==> config.mk <==
export PLATFORM = asap7
export DESIGN_NAME = tx_prbs_mapper
export DESIGN_NICKNAME = d
export VERILOG_FILES = /design/src/rtl/tx_prbs_mapper.sv
export SDC_FILE = /design/constraint.sdc
export NUM_CORES = 1
export LEC_CHECK = 0
export BUFFER_PORTS_ARGS = -buffer_cell BUFx2_ASAP7_75t_R
export CELL_PAD_IN_SITES_DETAIL_PLACEMENT = 1
export CELL_PAD_IN_SITES_GLOBAL_PLACEMENT = 1
export CORE_ASPECT_RATIO = 1.75
export CORE_MARGIN = 2.5
export CORE_UTILIZATION = 35
export CORNER = TC
export DETAILED_ROUTE_END_ITERATION = 8
export PLACE_DENSITY = 0.69
export SYNTH_ARGS = -nofsm -noshare
export SYNTH_HDL_FRONTEND = slang
export SYNTH_SLANG_ARGS = --single-unit
==> constraint.sdc <==
# times in ps, capacitances in fF
create_clock -name clk -period 358 [get_ports clk]
set_input_delay 107.4 -clock clk [delete_from_list [all_inputs] [get_ports clk]]
set_output_delay 107.4 -clock clk [all_outputs]
set_load 0.5 [all_outputs]
==> src/rtl/tx_prbs_mapper.sv <==
// PRBS-driven 4-ASK symbol source: a Fibonacci LFSR feeds Gray-coded bit pairs
// into a 1s17 level mapper, with a period marker for the downstream averager.
module tx_prbs_mapper #(
   parameter int unsigned          LFSR_WID = 22,
   parameter logic [LFSR_WID-1:0]  TAPS     = 22'h300000,
   parameter logic [LFSR_WID-1:0]  SEED     = '1
) (
   input  logic                clk,
   input  logic                reset,
   input  logic                sym_clk_en,
   input  logic                force_outer,
   output logic signed [17:0]  sym_out,
   output logic [1:0]          sym_bits,
   output logic                sym_valid,
   output logic                clr_acc
);

   localparam logic signed [17:0] LVL_INNER = 18'sd32768;
   localparam logic signed [17:0] LVL_OUTER = 18'sd98304;
   localparam logic [LFSR_WID-1:0] CNT_LAST = {{(LFSR_WID-1){1'b1}}, 1'b0};
   localparam logic [LFSR_WID-1:0] CNT_ONE  = {{(LFSR_WID-1){1'b0}}, 1'b1};

   // Gray pair to level: bit[1] is the sign, bit[0]=0 selects the outer ring.
   function automatic logic signed [17:0] map_symbol(input logic [1:0] pair,
                                                     input logic       outer);
      logic signed [17:0] mag;
      mag = (outer || !pair[0]) ? LVL_OUTER : LVL_INNER;
      return pair[1] ? mag : -mag;
   endfunction

   logic [LFSR_WID-1:0] lfsr_q, lfsr_d;
   logic [LFSR_WID-1:0] cnt_q, cnt_d;
   logic signed [17:0]  sym_out_q, sym_out_d;
   logic [1:0]          sym_bits_q, sym_bits_d;
   logic                sym_valid_q;
   logic                clr_acc_q, clr_acc_d;
   logic                fb;
   logic                lfsr_zero;
   logic                cnt_wrap;

   always_comb begin
      fb        = ^(lfsr_q & TAPS);
      lfsr_zero = (lfsr_q == '0);
      cnt_wrap  = (cnt_q == CNT_LAST);

      // An all-zero register would never leave zero; reload and emit pair 00.
      if (lfsr_zero) begin
         sym_bits_d = 2'b00;
         lfsr_d     = SEED;
      end else begin
         sym_bits_d = lfsr_q[LFSR_WID-1 -: 2];
         lfsr_d     = {lfsr_q[LFSR_WID-2:0], fb};
      end

      sym_out_d = map_symbol(sym_bits_d, force_outer);
      cnt_d     = cnt_wrap ? '0 : cnt_q + CNT_ONE;
      clr_acc_d = cnt_wrap;
   end

   always_ff @(posedge clk) begin
      if (reset) begin
         lfsr_q      <= SEED;
         cnt_q       <= '0;
         sym_out_q   <= '0;
         sym_bits_q  <= 2'b00;
         sym_valid_q <= 1'b0;
         clr_acc_q   <= 1'b0;
      end else begin
         sym_valid_q <= sym_clk_en;
         if (sym_clk_en) begin
            lfsr_q     <= lfsr_d;
            cnt_q      <= cnt_d;
            sym_out_q  <= sym_out_d;
            sym_bits_q <= sym_bits_d;
            clr_acc_q  <= clr_acc_d;
         end
      end
   end

   assign sym_out   = sym_out_q;
   assign sym_bits  = sym_bits_q;
   assign sym_valid = sym_valid_q;
   assign clr_acc   = clr_acc_q;

endmodule

Word level (Yosys, flattened, before mapping)
Index checks and enable logic that the tools add are counted.
{ "word_totals": {"regBits": 66, "inputBits": 4, "output_inout_bits": 22, "elab_cells": 18} }
{ "classes": {"add_sub_neg": 2, "n_eq_ne": 1, "muxes": 5, "n_reduce_logical": 4} }
{ "op_table": {"columns": ["cell", "n"], "rows": [
  ["$mux 22", 2],
  ["$add 22x1->22 const B", 1],
  ["$eq 22x22->1 const B", 1],
  ["$logic_not 22->1", 1],
  ["$reduce_xor 22->1", 1],
  ["$mux 18", 1],
  ["$neg 17->18", 1],
  ["$mux 17", 1],
  ["$mux 2", 1],
  ["$logic_not 1->1", 1],
  ["$logic_or 1x1->1", 1]
]} }

Logic depth before layout (Yosys ltp)
Gate-level depths: netlist of the first run.
{ "depth": {"word_depth": 7, "depth_mapped": 6, "mapped_depth_nobuf": 4} }

Worst setup path after synthesis of the first run
OpenSTA, ideal clock, no wires.
{ "synth_path": {"path_kind": "input port to flip-flop", "start": "in sym_clk_en", "end": "reg cnt_q[17]", "setup_ps": 6.8, "t_arrival_ps": 290.4, "required_ps": 351.2, "setup_slack_ps": 60.9, "stages": 6, "path_buffers": 2, "path_cell_list": "BUFx2 -> INVx1 -> OR4x1 -> OA31x2 -> BUFx6f -> OA211x2"} }
{ "synth_rtl": {"columns": ["item", "line_no", "text"], "rows": [
  ["start, declared", "10", "input logic sym_clk_en,"],
  ["end signal, assigned", "72", "cnt_q <= cnt_d;"],
  ["end, declared", "32", "logic [LFSR_WID-1:0] cnt_q, cnt_d;"]
]} }

Worst setup path in the final report of the first run
{ "layout_path": {"start": "reg cnt_q[10]", "end": "reg cnt_q[18]"} }
{ "layout_between": {"elab_chain_len": 2, "elab_cells_between_ends": 3, "cone_classes": "add/sub: 1; eq/ne: 1; mux: 1"} }
{ "layout_lines": {"columns": ["item", "line_no", "text"], "rows": [
  ["$add 22x1->22 / $eq 22x22->1 (equally long branches)", "56, 44", null],
  ["$mux 22 *", "56", "cnt_d = cnt_wrap ? '0 : cnt_q + CNT_ONE;"]
]} }
Mark *: on every way between the ends. The rest lies on a longest branch, timed or not.
A chain may end at the register's enable or synchronous reset.

==> impl_metrics.env, run 1 <==
export IMPL_stdcell_area_sq_um=42.2
export IMPL_netlist_area_sq_um=39.0
export IMPL_synth_top_cell_area_share_pct=38.2
export IMPL_grt_m2_usage_pct=6.80
export IMPL_global_route_usage_m4_pct=1.37
export IMPL_max_cap_viol_count=0
export IMPL_routed_via_count=2328
export IMPL_internal_power_consumption_mw=0.230
export IMPL_cts_made_buffers=5
export IMPL_grt_pass1_vias=2288
export IMPL_clk_path_buf_depth=2
export IMPL_m4RoutedLength_um=37
export IMPL_layout_common_cells="51 x DFFHQNx1_ASAP7_75t_R, 48 x NAND2x1_ASAP7_75t_R, 23 x AO21x1_ASAP7_75t_R"
export IMPL_tritoncts_clock_tree="done"
export IMPL_worstSkewPairLatency_ps=60
export IMPL_drt_first_iter_violations=61
export IMPL_die_area_sq_um=246
export IMPL_number_of_buffers_added_for_setup_after_cts=0
export IMPL_timing_critical_path_fanout_max=22
export IMPL_power_sequential_fraction_pct=57.2
export IMPL_drive_gt1_share_pct=25.7
export IMPL_final_hold_viol_count=0
export IMPL_gp_congestion=0.519
export IMPL_timing_critical_path_required_ps=416
export IMPL_crit_path_max_incr_delay_ps=71
export IMPL_clock_sinks=51
export IMPL_count_of_final_max_slew_check_failures=0
export IMPL_synthesis_yosys_warnings=1
export IMPL_share_comb_of_total_power_pct=5.7
export IMPL_drt_vias_per_instance=6.06
export IMPL_drt_first_pass_iters=2
export IMPL_dpl_hpwl_um=502
export IMPL_core_sq_um=106
export IMPL_p_leak_nw=34.9
export IMPL_final_net_count=288
export IMPL_h_tree_depth=2
export IMPL_clock_fmax_ghz=3.29
export IMPL_grt_ovfl_total=0
export IMPL_timing_max_slew_rel_slack_pct=63.1
export IMPL_numPortBuffers=10
export IMPL_p_per_area_mw_per_mm2=7090
export IMPL_timing_critical_path_cells="OR5x1 > OR4x1 > OA31x2 > OA211x2"
export IMPL_die_width_um=13.0
export IMPL_drt_drc_violations_left=0
export IMPL_worst_slew_pin_transition_ps=118
export IMPL_synthToLayoutAreaGrowth_pct=8.27
export IMPL_timing_critical_path_arrival_ps=362
export IMPL_gr_usage_m3_pct=7.96
export IMPL_layout_min_cycle_time_ps=304
export IMPL_max_vdd_ir_drop_uv=1960
export IMPL_drt_wirelength_per_cell_um=1.86
export IMPL_synth_lib_cells_used_distinct=25
export IMPL_setup_total_negative_slack_ps=0
export IMPL_setup_worst_path_start_class="flop"
export IMPL_setup_violations=0
export IMPL_io_pins=26
export IMPL_final_period_utilization_pct=84.8
export IMPL_post_cts_resized=0
export IMPL_synth_seq_area_share_pct=38.2
export IMPL_netlist_instances=282
export IMPL_cts_hold_buffers=0
export IMPL_synth_area_leaders="DFFHQNx1_ASAP7_75t_R 38%, AO31x2_ASAP7_75t_R 13%, NAND2x1_ASAP7_75t_R 11%"
export IMPL_mostFrequentLayoutCell="DFFHQNx1_ASAP7_75t_R"
export IMPL_rsz0062_at_grt="false"
export IMPL_first_pass_grt_wire_length_mm=1.15
export IMPL_m2_length_um=261
export IMPL_antenna_cells=0
export IMPL_endpoint_kind="flop"
export IMPL_grt_use_total_pct=3.57
export IMPL_hp_class="reg2reg"
export IMPL_placedInstanceArea_sq_um=41.2
export IMPL_synth_seq_cells=51
export IMPL_cpMaxStageDelayCell="DFFHQNx1_ASAP7_75t_R"
export IMPL_setup_reg_to_reg_worst_slack_ps=54
export IMPL_length_of_routed_m3_wiring_um=395
export IMPL_fp_dieH_um=19.0
export IMPL_path_clk_slew_ps=31
export IMPL_sw_frac_of_total_pct=23.1
export IMPL_layout_filler_cells=636
export IMPL_drt_wl_total_um=713
export IMPL_clock_tree_root_cell="BUFx4_ASAP7_75t_R"
export IMPL_switching_power_mw=0.0689
export IMPL_clock_skew_final_ps=4.90
export IMPL_run_status="complete, no violations"
export IMPL_syn_area_per_cell_sq_um=0.138
export IMPL_timing_worst_setup_path_type="reg2reg"
export IMPL_grt_max_degree=32
export IMPL_postRouteAntennaNets=0
export IMPL_initial_core_util_pct=36.6
export IMPL_most_utilized_layer_in_the_global_route_result="M3"
export IMPL_clock_group_share_of_total_power_pct=37.1
export IMPL_yosys_area_top_type="DFFHQNx1_ASAP7_75t_R"
export IMPL_rows=50
logic make-up (layout without fill, tap and decap cells):
kind of cell | count (synthesis) | in the layout | share of synthesized area [%]
other cells | 1 | 15 | 0.112
simple gates | 108 | 108 | 25.0
buf+inv | 46 | 34 | 8.12
flops | 51 | 51 | 38.2
xor+xnor | 7 | 7 | 2.88
compound gates | 69 | 69 | 25.7
worst max-delay path, delay by kind of cell, from the launching register on:
kind | cells | cell delay, ps
AO/OA/AOI/OAI | 2 | 111
flip-flops | 1 | 71
AND/OR/NAND/NOR | 2 | 117
registers in the layout, summed over array words and instances, names as in the netlist:
signal	flops
lfsr_q	22
sym_bits	2
sym_out	3
cnt_q	22
sym_valid	1
clr_acc	1
per-layer routing:
metal	share of wire (%)	up-vias
M3	55	54
M5	2.5	0
M6	0	0
M1	-	952
M2	37	1298
M7	0	-
M4	5.2	24
worst paths after layout:
check	from	to	cells after the start
worst min-delay path	cnt_q[12]	cnt_q[12]	2
worst max-delay path	cnt_q[10]	cnt_q[18]	4
worst max register to register	cnt_q[10]	cnt_q[18]	4
worst min register to register	cnt_q[12]	cnt_q[12]	2
power groups by stage:
stage	registers, mW	clock network (mW)	logic, mW
4_1_cts	0.171	0.112	0.0172
6_report	0.171	0.111	0.0170
2_1_floorplan	0.178	0	0.0169
5_1_grt	0.171	0.116	0.0185
3_3_place_gp	0.178	0	0.0170
3_5_place_dp	0.178	0	0.0172
synth_stat cells:
cell type	count
DFFHQNx1_ASAP7_75t_R	51
NAND2x1_ASAP7_75t_R	48
BUFx2_ASAP7_75t_R	33
AO21x1_ASAP7_75t_R	23
AO31x2_ASAP7_75t_R	22
OR3x1_ASAP7_75t_R	19
AND3x1_ASAP7_75t_R	14
OAI21x1_ASAP7_75t_R	14
INVx1_ASAP7_75t_R	10
AND2x2_ASAP7_75t_R	7
OR4x1_ASAP7_75t_R	7
OA211x2_ASAP7_75t_R	6
XOR2x2_ASAP7_75t_R	5
OR2x2_ASAP7_75t_R	4
AND4x1_ASAP7_75t_R	3
OR5x1_ASAP7_75t_R	3
AND5x1_ASAP7_75t_R	2
BUFx3_ASAP7_75t_R	2
OA21x2_ASAP7_75t_R	2
XNOR2x2_ASAP7_75t_R	2
AOI21x1_ASAP7_75t_R	1
BUFx6f_ASAP7_75t_R	1
NOR2x1_ASAP7_75t_R	1
OA31x2_ASAP7_75t_R	1
TIELOx1_ASAP7_75t_R	1
layout make-up:
cell class | count | area (sq um) | area share [%]
repair buffers | 17 | 1.40 | 3.32
inverters | 10 | 0.437 | 1.04
multi-input cells | 184 | 20.9 | 49.5
flip-flops and latches | 51 | 14.9 | 35.3
clock buffers | 6 | 0.948 | 2.25
well taps | 100 | 2.92 | 6.91
tie cells | 15 | 0.656 | 1.56
clock inverters | 1 | 0.0729 | 0.173
stage by stage:
step	hold slack, ps	power (mW)	utilization (%)	std cells	setup slack (ps)
after floorplan	63.8	0.195	-	296	60.9
after global placement	65.8	0.195	38.7	377	43.6
after detailed placement	65.9	0.196	38.7	377	41.3
after CTS	65.8	0.300	39.6	384	55.1
after global routing	67.6	0.306	39.6	384	46.7
final	65.7	0.299	39.6	384	54.3
Power figures use the tool's default switching activity.
==> run 2: changes to the inputs <==
==> constraint.sdc (replaced) <==
# times in ps, capacitances in fF
create_clock -name clk -period 310 [get_ports clk]
set_input_delay 93 -clock clk [delete_from_list [all_inputs] [get_ports clk]]
set_output_delay 93 -clock clk [all_outputs]
set_load 0.5 [all_outputs]
==> impl_metrics.env, run 2 (synthesis results as in run 1) <==
export IMPL_cpMaxStageDelayCell="DFFHQNx1_ASAP7_75t_R"
export IMPL_multi_input_logic_area_sq_um=20.9
export IMPL_tritoncts_clock_tree="done"
export IMPL_p_per_area_mw_per_mm2=7450
export IMPL_count_of_final_max_slew_check_failures=0
export IMPL_timing_critical_path_required_ps=372
export IMPL_grt_ovfl_total=0
export IMPL_hp_class="reg2reg"
export IMPL_dpl_worst_slack_ps=30.1
export IMPL_setup_violations=0
export IMPL_drt_wl_total_um=700
export IMPL_timing_critical_path_buf_inv=1
export IMPL_timing_worst_setup_path_type="reg2reg"
export IMPL_path_clk_slew_ps=30
export IMPL_die_width_um=13.0
export IMPL_number_of_buffers_added_for_setup_after_cts=0
export IMPL_rsz0062_at_grt="false"
export IMPL_crit_family="simple AND/OR/NAND/NOR gates"
export IMPL_layout_min_cycle_time_ps=280
export IMPL_timing_max_slew_rel_slack_pct=64.9
export IMPL_final_hold_viol_count=0
export IMPL_drive_gt1_share_pct=27.7
export IMPL_first_pass_grt_wire_length_mm=1.14
export IMPL_setup_total_negative_slack_ps=0
export IMPL_worstSkewPairLatency_ps=60
export IMPL_postRouteAntennaNets=0
export IMPL_clock_skew_final_ps=3.99
export IMPL_clock_fmax_ghz=3.57
export IMPL_layout_filler_cells=646
export IMPL_max_cap_viol_count=0
export IMPL_drt_first_pass_iters=2
export IMPL_drt_vias_per_instance=5.91
export IMPL_timing_critical_path_fanout_max=12
export IMPL_timing_critical_path_arrival_ps=342
export IMPL_drt_first_iter_violations=83
export IMPL_clk_path_buf_depth=2
export IMPL_post_cts_resized=0
export IMPL_numPortBuffers=10
export IMPL_run_status="complete, no violations"
export IMPL_final_net_count=295
export IMPL_cts_made_buffers=5
export IMPL_clock_tree_root_cell="BUFx4_ASAP7_75t_R"
export IMPL_setup_worst_path_start_class="flop"
export IMPL_layout_common_cells="51 x DFFHQNx1_ASAP7_75t_R, 48 x NAND2x1_ASAP7_75t_R, 23 x AO21x1_ASAP7_75t_R"
export IMPL_die_area_sq_um=246
export IMPL_grt_use_total_pct=3.53
export IMPL_stdcell_area_sq_um=42.7
export IMPL_gp_congestion=0.526
export IMPL_io_pins=26
export IMPL_final_period_utilization_pct=90.3
export IMPL_drt_wirelength_per_cell_um=1.79
export IMPL_rows=50
export IMPL_drt_drc_violations_left=0
export IMPL_crit_path_max_incr_delay_ps=67
export IMPL_core_sq_um=106
export IMPL_endpoint_kind="flop"
export IMPL_fp_dieH_um=19.0
export IMPL_grt_pass1_vias=2381
export IMPL_p_leak_nw=36.0
export IMPL_power_mw=0.318
export IMPL_cts_hold_buffers=0
export IMPL_grt_max_degree=32
export IMPL_dpl_hpwl_um=517
export IMPL_initial_core_util_pct=36.6
export IMPL_clock_sinks=51
export IMPL_synthToLayoutAreaGrowth_pct=9.54
export IMPL_setup_slack_ps=30.1
export IMPL_worst_slew_pin_transition_ps=112
export IMPL_h_tree_depth=2
export IMPL_routed_via_count=2317
export IMPL_max_vdd_ir_drop_uv=2320
export IMPL_antenna_cells=0
export IMPL_final_util_pct=40.1
export IMPL_placedInstanceArea_sq_um=41.9
export IMPL_mostFrequentLayoutCell="DFFHQNx1_ASAP7_75t_R"
export IMPL_timing_critical_path_cells="OR4x1 > OR3x1 > OA31x2 > BUFx6f > AND2x2"
export IMPL_sequential_cell_area_sq_um=14.9
## run 2: worst register-to-register path, stage delays in order (launching register included)
cell,delay (ps)
DFFHQNx1_ASAP7_75t_R,67
OR4x1_ASAP7_75t_R,64
OR3x1_ASAP7_75t_R,52
OA31x2_ASAP7_75t_R,44
BUFx6f_ASAP7_75t_R,31
AND2x2_ASAP7_75t_R,25
## run 2: metrics by stage
step / hold WS (ps) / std cells
floorplan: 63.8 / 296
global placement: 66.7 / 384
detailed placement: 67.3 / 384
CTS: 66.9 / 392
global route: 68.8 / 392
finish: 66.0 / 392
## run 2: layout make-up
| cell class | instances | area share (%) |
|---|---|---|
| tie cells | 15 | 1.54 |
| multi-input cells | 184 | 48.9 |
| inverters | 10 | 1.02 |
| flip-flops and latches | 51 | 34.8 |
| well taps | 100 | 6.83 |
| clock inverters | 2 | 0.342 |
| clock buffers | 6 | 1.37 |
| repair buffers | 24 | 5.12 |
## run 2: final timing paths
path / start / end / slack [ps] / cells past startpoint
worst max-delay path: cnt_q[6] / cnt_q[10] / 30 / 5
worst min-delay path: cnt_q[7] / cnt_q[7] / 66 / 2
worst max register to register: cnt_q[6] / cnt_q[10] / 30 / 5
worst min register to register: cnt_q[7] / cnt_q[7] / 66 / 2
## run 2: where the power goes
group	switching (mW)	internal (mW)
registers	0.00165	0.196
logic	0.0131	0.00835
clock network	0.0641	0.0353
## run 2: routing by layer
layer	wire length [um]	global-route usage [%]	vias up
M5	19	1.07	0
M4	27	1.11	22
M6	0	0	0
M2	257	6.67	1271
M1	-	-	967
M7	0	0	-
M3	396	8.06	57
==> run 3: changes to the inputs <==
--- a/config.mk
+++ b/config.mk
@@ -6,6 +6,7 @@
 export NUM_CORES = 1
 export LEC_CHECK = 0
 export BUFFER_PORTS_ARGS = -buffer_cell BUFx2_ASAP7_75t_R
+export CAP_MARGIN = 40
 export CELL_PAD_IN_SITES_DETAIL_PLACEMENT = 1
 export CELL_PAD_IN_SITES_GLOBAL_PLACEMENT = 1
 export CORE_ASPECT_RATIO = 1.75
@@ -14,6 +15,7 @@
 export CORNER = TC
 export DETAILED_ROUTE_END_ITERATION = 8
 export PLACE_DENSITY = 0.69
+export REMOVE_ABC_BUFFERS = 1
 export SYNTH_ARGS = -nofsm -noshare
 export SYNTH_HDL_FRONTEND = slang
 export SYNTH_SLANG_ARGS = --single-unit
==> impl_metrics.env, run 3 (synthesis results as in run 1) <==
export IMPL_run_status="complete, no violations"
export IMPL_final_instance_count_excl_fill=390
export IMPL_io_pins=26
export IMPL_final_util_pct=40.1
export IMPL_mostFrequentLayoutCell="DFFHQNx1_ASAP7_75t_R"
export IMPL_timing_critical_path_arrival_ps=325
export IMPL_post_cts_resized=0
export IMPL_synthToLayoutAreaGrowth_pct=9.43
export IMPL_p_leak_nw=35.8
export IMPL_initial_core_util_pct=36.6
export IMPL_grt_use_total_pct=3.63
export IMPL_fp_dieH_um=19.0
export IMPL_layout_min_cycle_time_ps=276
export IMPL_length_of_routed_m3_wiring_um=416
export IMPL_p_per_area_mw_per_mm2=7710
export IMPL_place_inst=383
export IMPL_path_clk_slew_ps=27
export IMPL_core_sq_um=106
export IMPL_timing_worst_setup_path_type="reg2reg"
export IMPL_drt_first_iter_violations=47
export IMPL_clock_fmax_ghz=3.62
export IMPL_numPortBuffers=10
export IMPL_drt_drc_violations_left=0
export IMPL_max_cap_viol_count=0
export IMPL_power_mw=0.329
export IMPL_drt_wl_total_um=720
export IMPL_m4RoutedLength_um=35
export IMPL_number_of_buffers_added_for_setup_after_cts=0
export IMPL_endpoint_kind="flop"
export IMPL_finalHoldWorstSlack_ps=66.2
export IMPL_timing_max_slew_rel_slack_pct=65.9
export IMPL_stdcell_area_sq_um=42.6
export IMPL_final_net_count=294
export IMPL_sw_frac_of_total_pct=23.1
export IMPL_power_sequential_fraction_pct=60.0
export IMPL_setup_worst_path_start_class="flop"
export IMPL_rsz0062_at_grt="false"
export IMPL_die_width_um=13.0
export IMPL_grt_pass1_vias=2389
export IMPL_placedInstanceArea_sq_um=41.8
export IMPL_cts_made_buffers=5
export IMPL_m2_length_um=252
export IMPL_grt_ovfl_total=0
export IMPL_final_period_utilization_pct=89.2
export IMPL_routed_via_count=2326
export IMPL_hp_class="reg2reg"
export IMPL_clock_group_share_of_total_power_pct=33.4
export IMPL_postRouteAntennaNets=0
export IMPL_first_pass_grt_wire_length_mm=1.17
export IMPL_drt_vias_per_instance=5.96
export IMPL_count_of_final_max_slew_check_failures=0
export IMPL_layout_filler_cells=636
export IMPL_drt_first_pass_iters=2
export IMPL_internal_power_consumption_mw=0.253
export IMPL_max_vdd_ir_drop_uv=2080
export IMPL_worst_slew_pin_transition_ps=109
export IMPL_dpl_hpwl_um=530
export IMPL_antenna_cells=0
export IMPL_clk_path_buf_depth=2
export IMPL_clock_sinks=51
export IMPL_clock_tree_root_cell="BUFx4_ASAP7_75t_R"
export IMPL_setup_violations=0
export IMPL_grt_max_degree=32
export IMPL_drt_wirelength_per_cell_um=1.85
export IMPL_h_tree_depth=2
export IMPL_clock_skew_final_ps=4.23
export IMPL_switching_power_mw=0.0759
export IMPL_timing_critical_path_required_ps=359
export IMPL_drive_gt1_share_pct=27.2
export IMPL_tritoncts_clock_tree="done"
export IMPL_die_area_sq_um=246
export IMPL_share_comb_of_total_power_pct=6.6
export IMPL_rows=50
export IMPL_sequential_cell_area_sq_um=14.9
export IMPL_layout_common_cells="51 x DFFHQNx1_ASAP7_75t_R, 48 x NAND2x1_ASAP7_75t_R, 23 x AO21x1_ASAP7_75t_R"
export IMPL_cts_hold_buffers=0
export IMPL_worstSkewPairLatency_ps=59
export IMPL_gp_congestion=0.525
export IMPL_multi_input_logic_area_sq_um=20.9
export IMPL_final_hold_viol_count=0
export IMPL_timing_critical_path_fanout_max=9
## run 3: cell types whose count changed in the layout (fill, tap and decap cells not counted)
cell and delta:
BUFx10_ASAP7_75t_R +1, BUFx2_ASAP7_75t_R -1, BUFx4f_ASAP7_75t_R +1, BUFx6f_ASAP7_75t_R -1, INVx3_ASAP7_75t_R -2
## run 3: path summary, 6_finish.rpt
kind | cells after the start | start | slack [ps] | end
max reg2reg | 4 | cnt_q[2] | 34 | cnt_q[13]
min reg2reg | 2 | cnt_q[7] | 66 | cnt_q[7]
max | 4 | cnt_q[2] | 34 | cnt_q[13]
min | 2 | cnt_q[7] | 66 | cnt_q[7]
## run 3: cell type report
cell class                 count  area share (%)
timing repair buffer          23            4.79
multi-input combinational    184            49.0
sequential                    51            34.9
tap                          100            6.84
inverter                      10            1.03
clock buffer                   7            1.95
tie                           15            1.54
## run 3: power by group through the flow
stage	Sequential, mW	Combinational (mW)	Clock (mW)
6_report	0.197	0.0216	0.110
5_1_grt	0.197	0.0233	0.119
4_1_cts	0.197	0.0218	0.113
3_5_place_dp	0.206	0.0217	0
3_3_place_gp	0.206	0.0216	0
2_1_floorplan	0.206	0.0108	0
## run 3: layer usage
layer / global-route usage (%) / share of wire [%] / vias up
M1: - / - / 964
M2: 6.57 / 35 / 1286
M3: 8.42 / 58 / 51
M4: 1.44 / 4.9 / 25
M5: 0.929 / 2.1 / 0
M6: 0 / 0 / 0
M7: 0 / 0 / -
## run 3: critical path, stage by stage, from the launching register on
cell and delay, ps:
DFFHQNx1_ASAP7_75t_R 69, OR4x1_ASAP7_75t_R 65, OR4x1_ASAP7_75t_R 68, XOR2x2_ASAP7_75t_R 44
AND2x2_ASAP7_75t_R 19
## run 3: per-stage QoR
step / setup TNS, ps / worst slack (ps)
after floorplan: -1302 / -63.4
after global placement: 0 / 30.5
after detailed placement: 0 / 29.1
after CTS: 0 / 31.5
after global routing: 0 / 24.9
final: 0 / 33.6
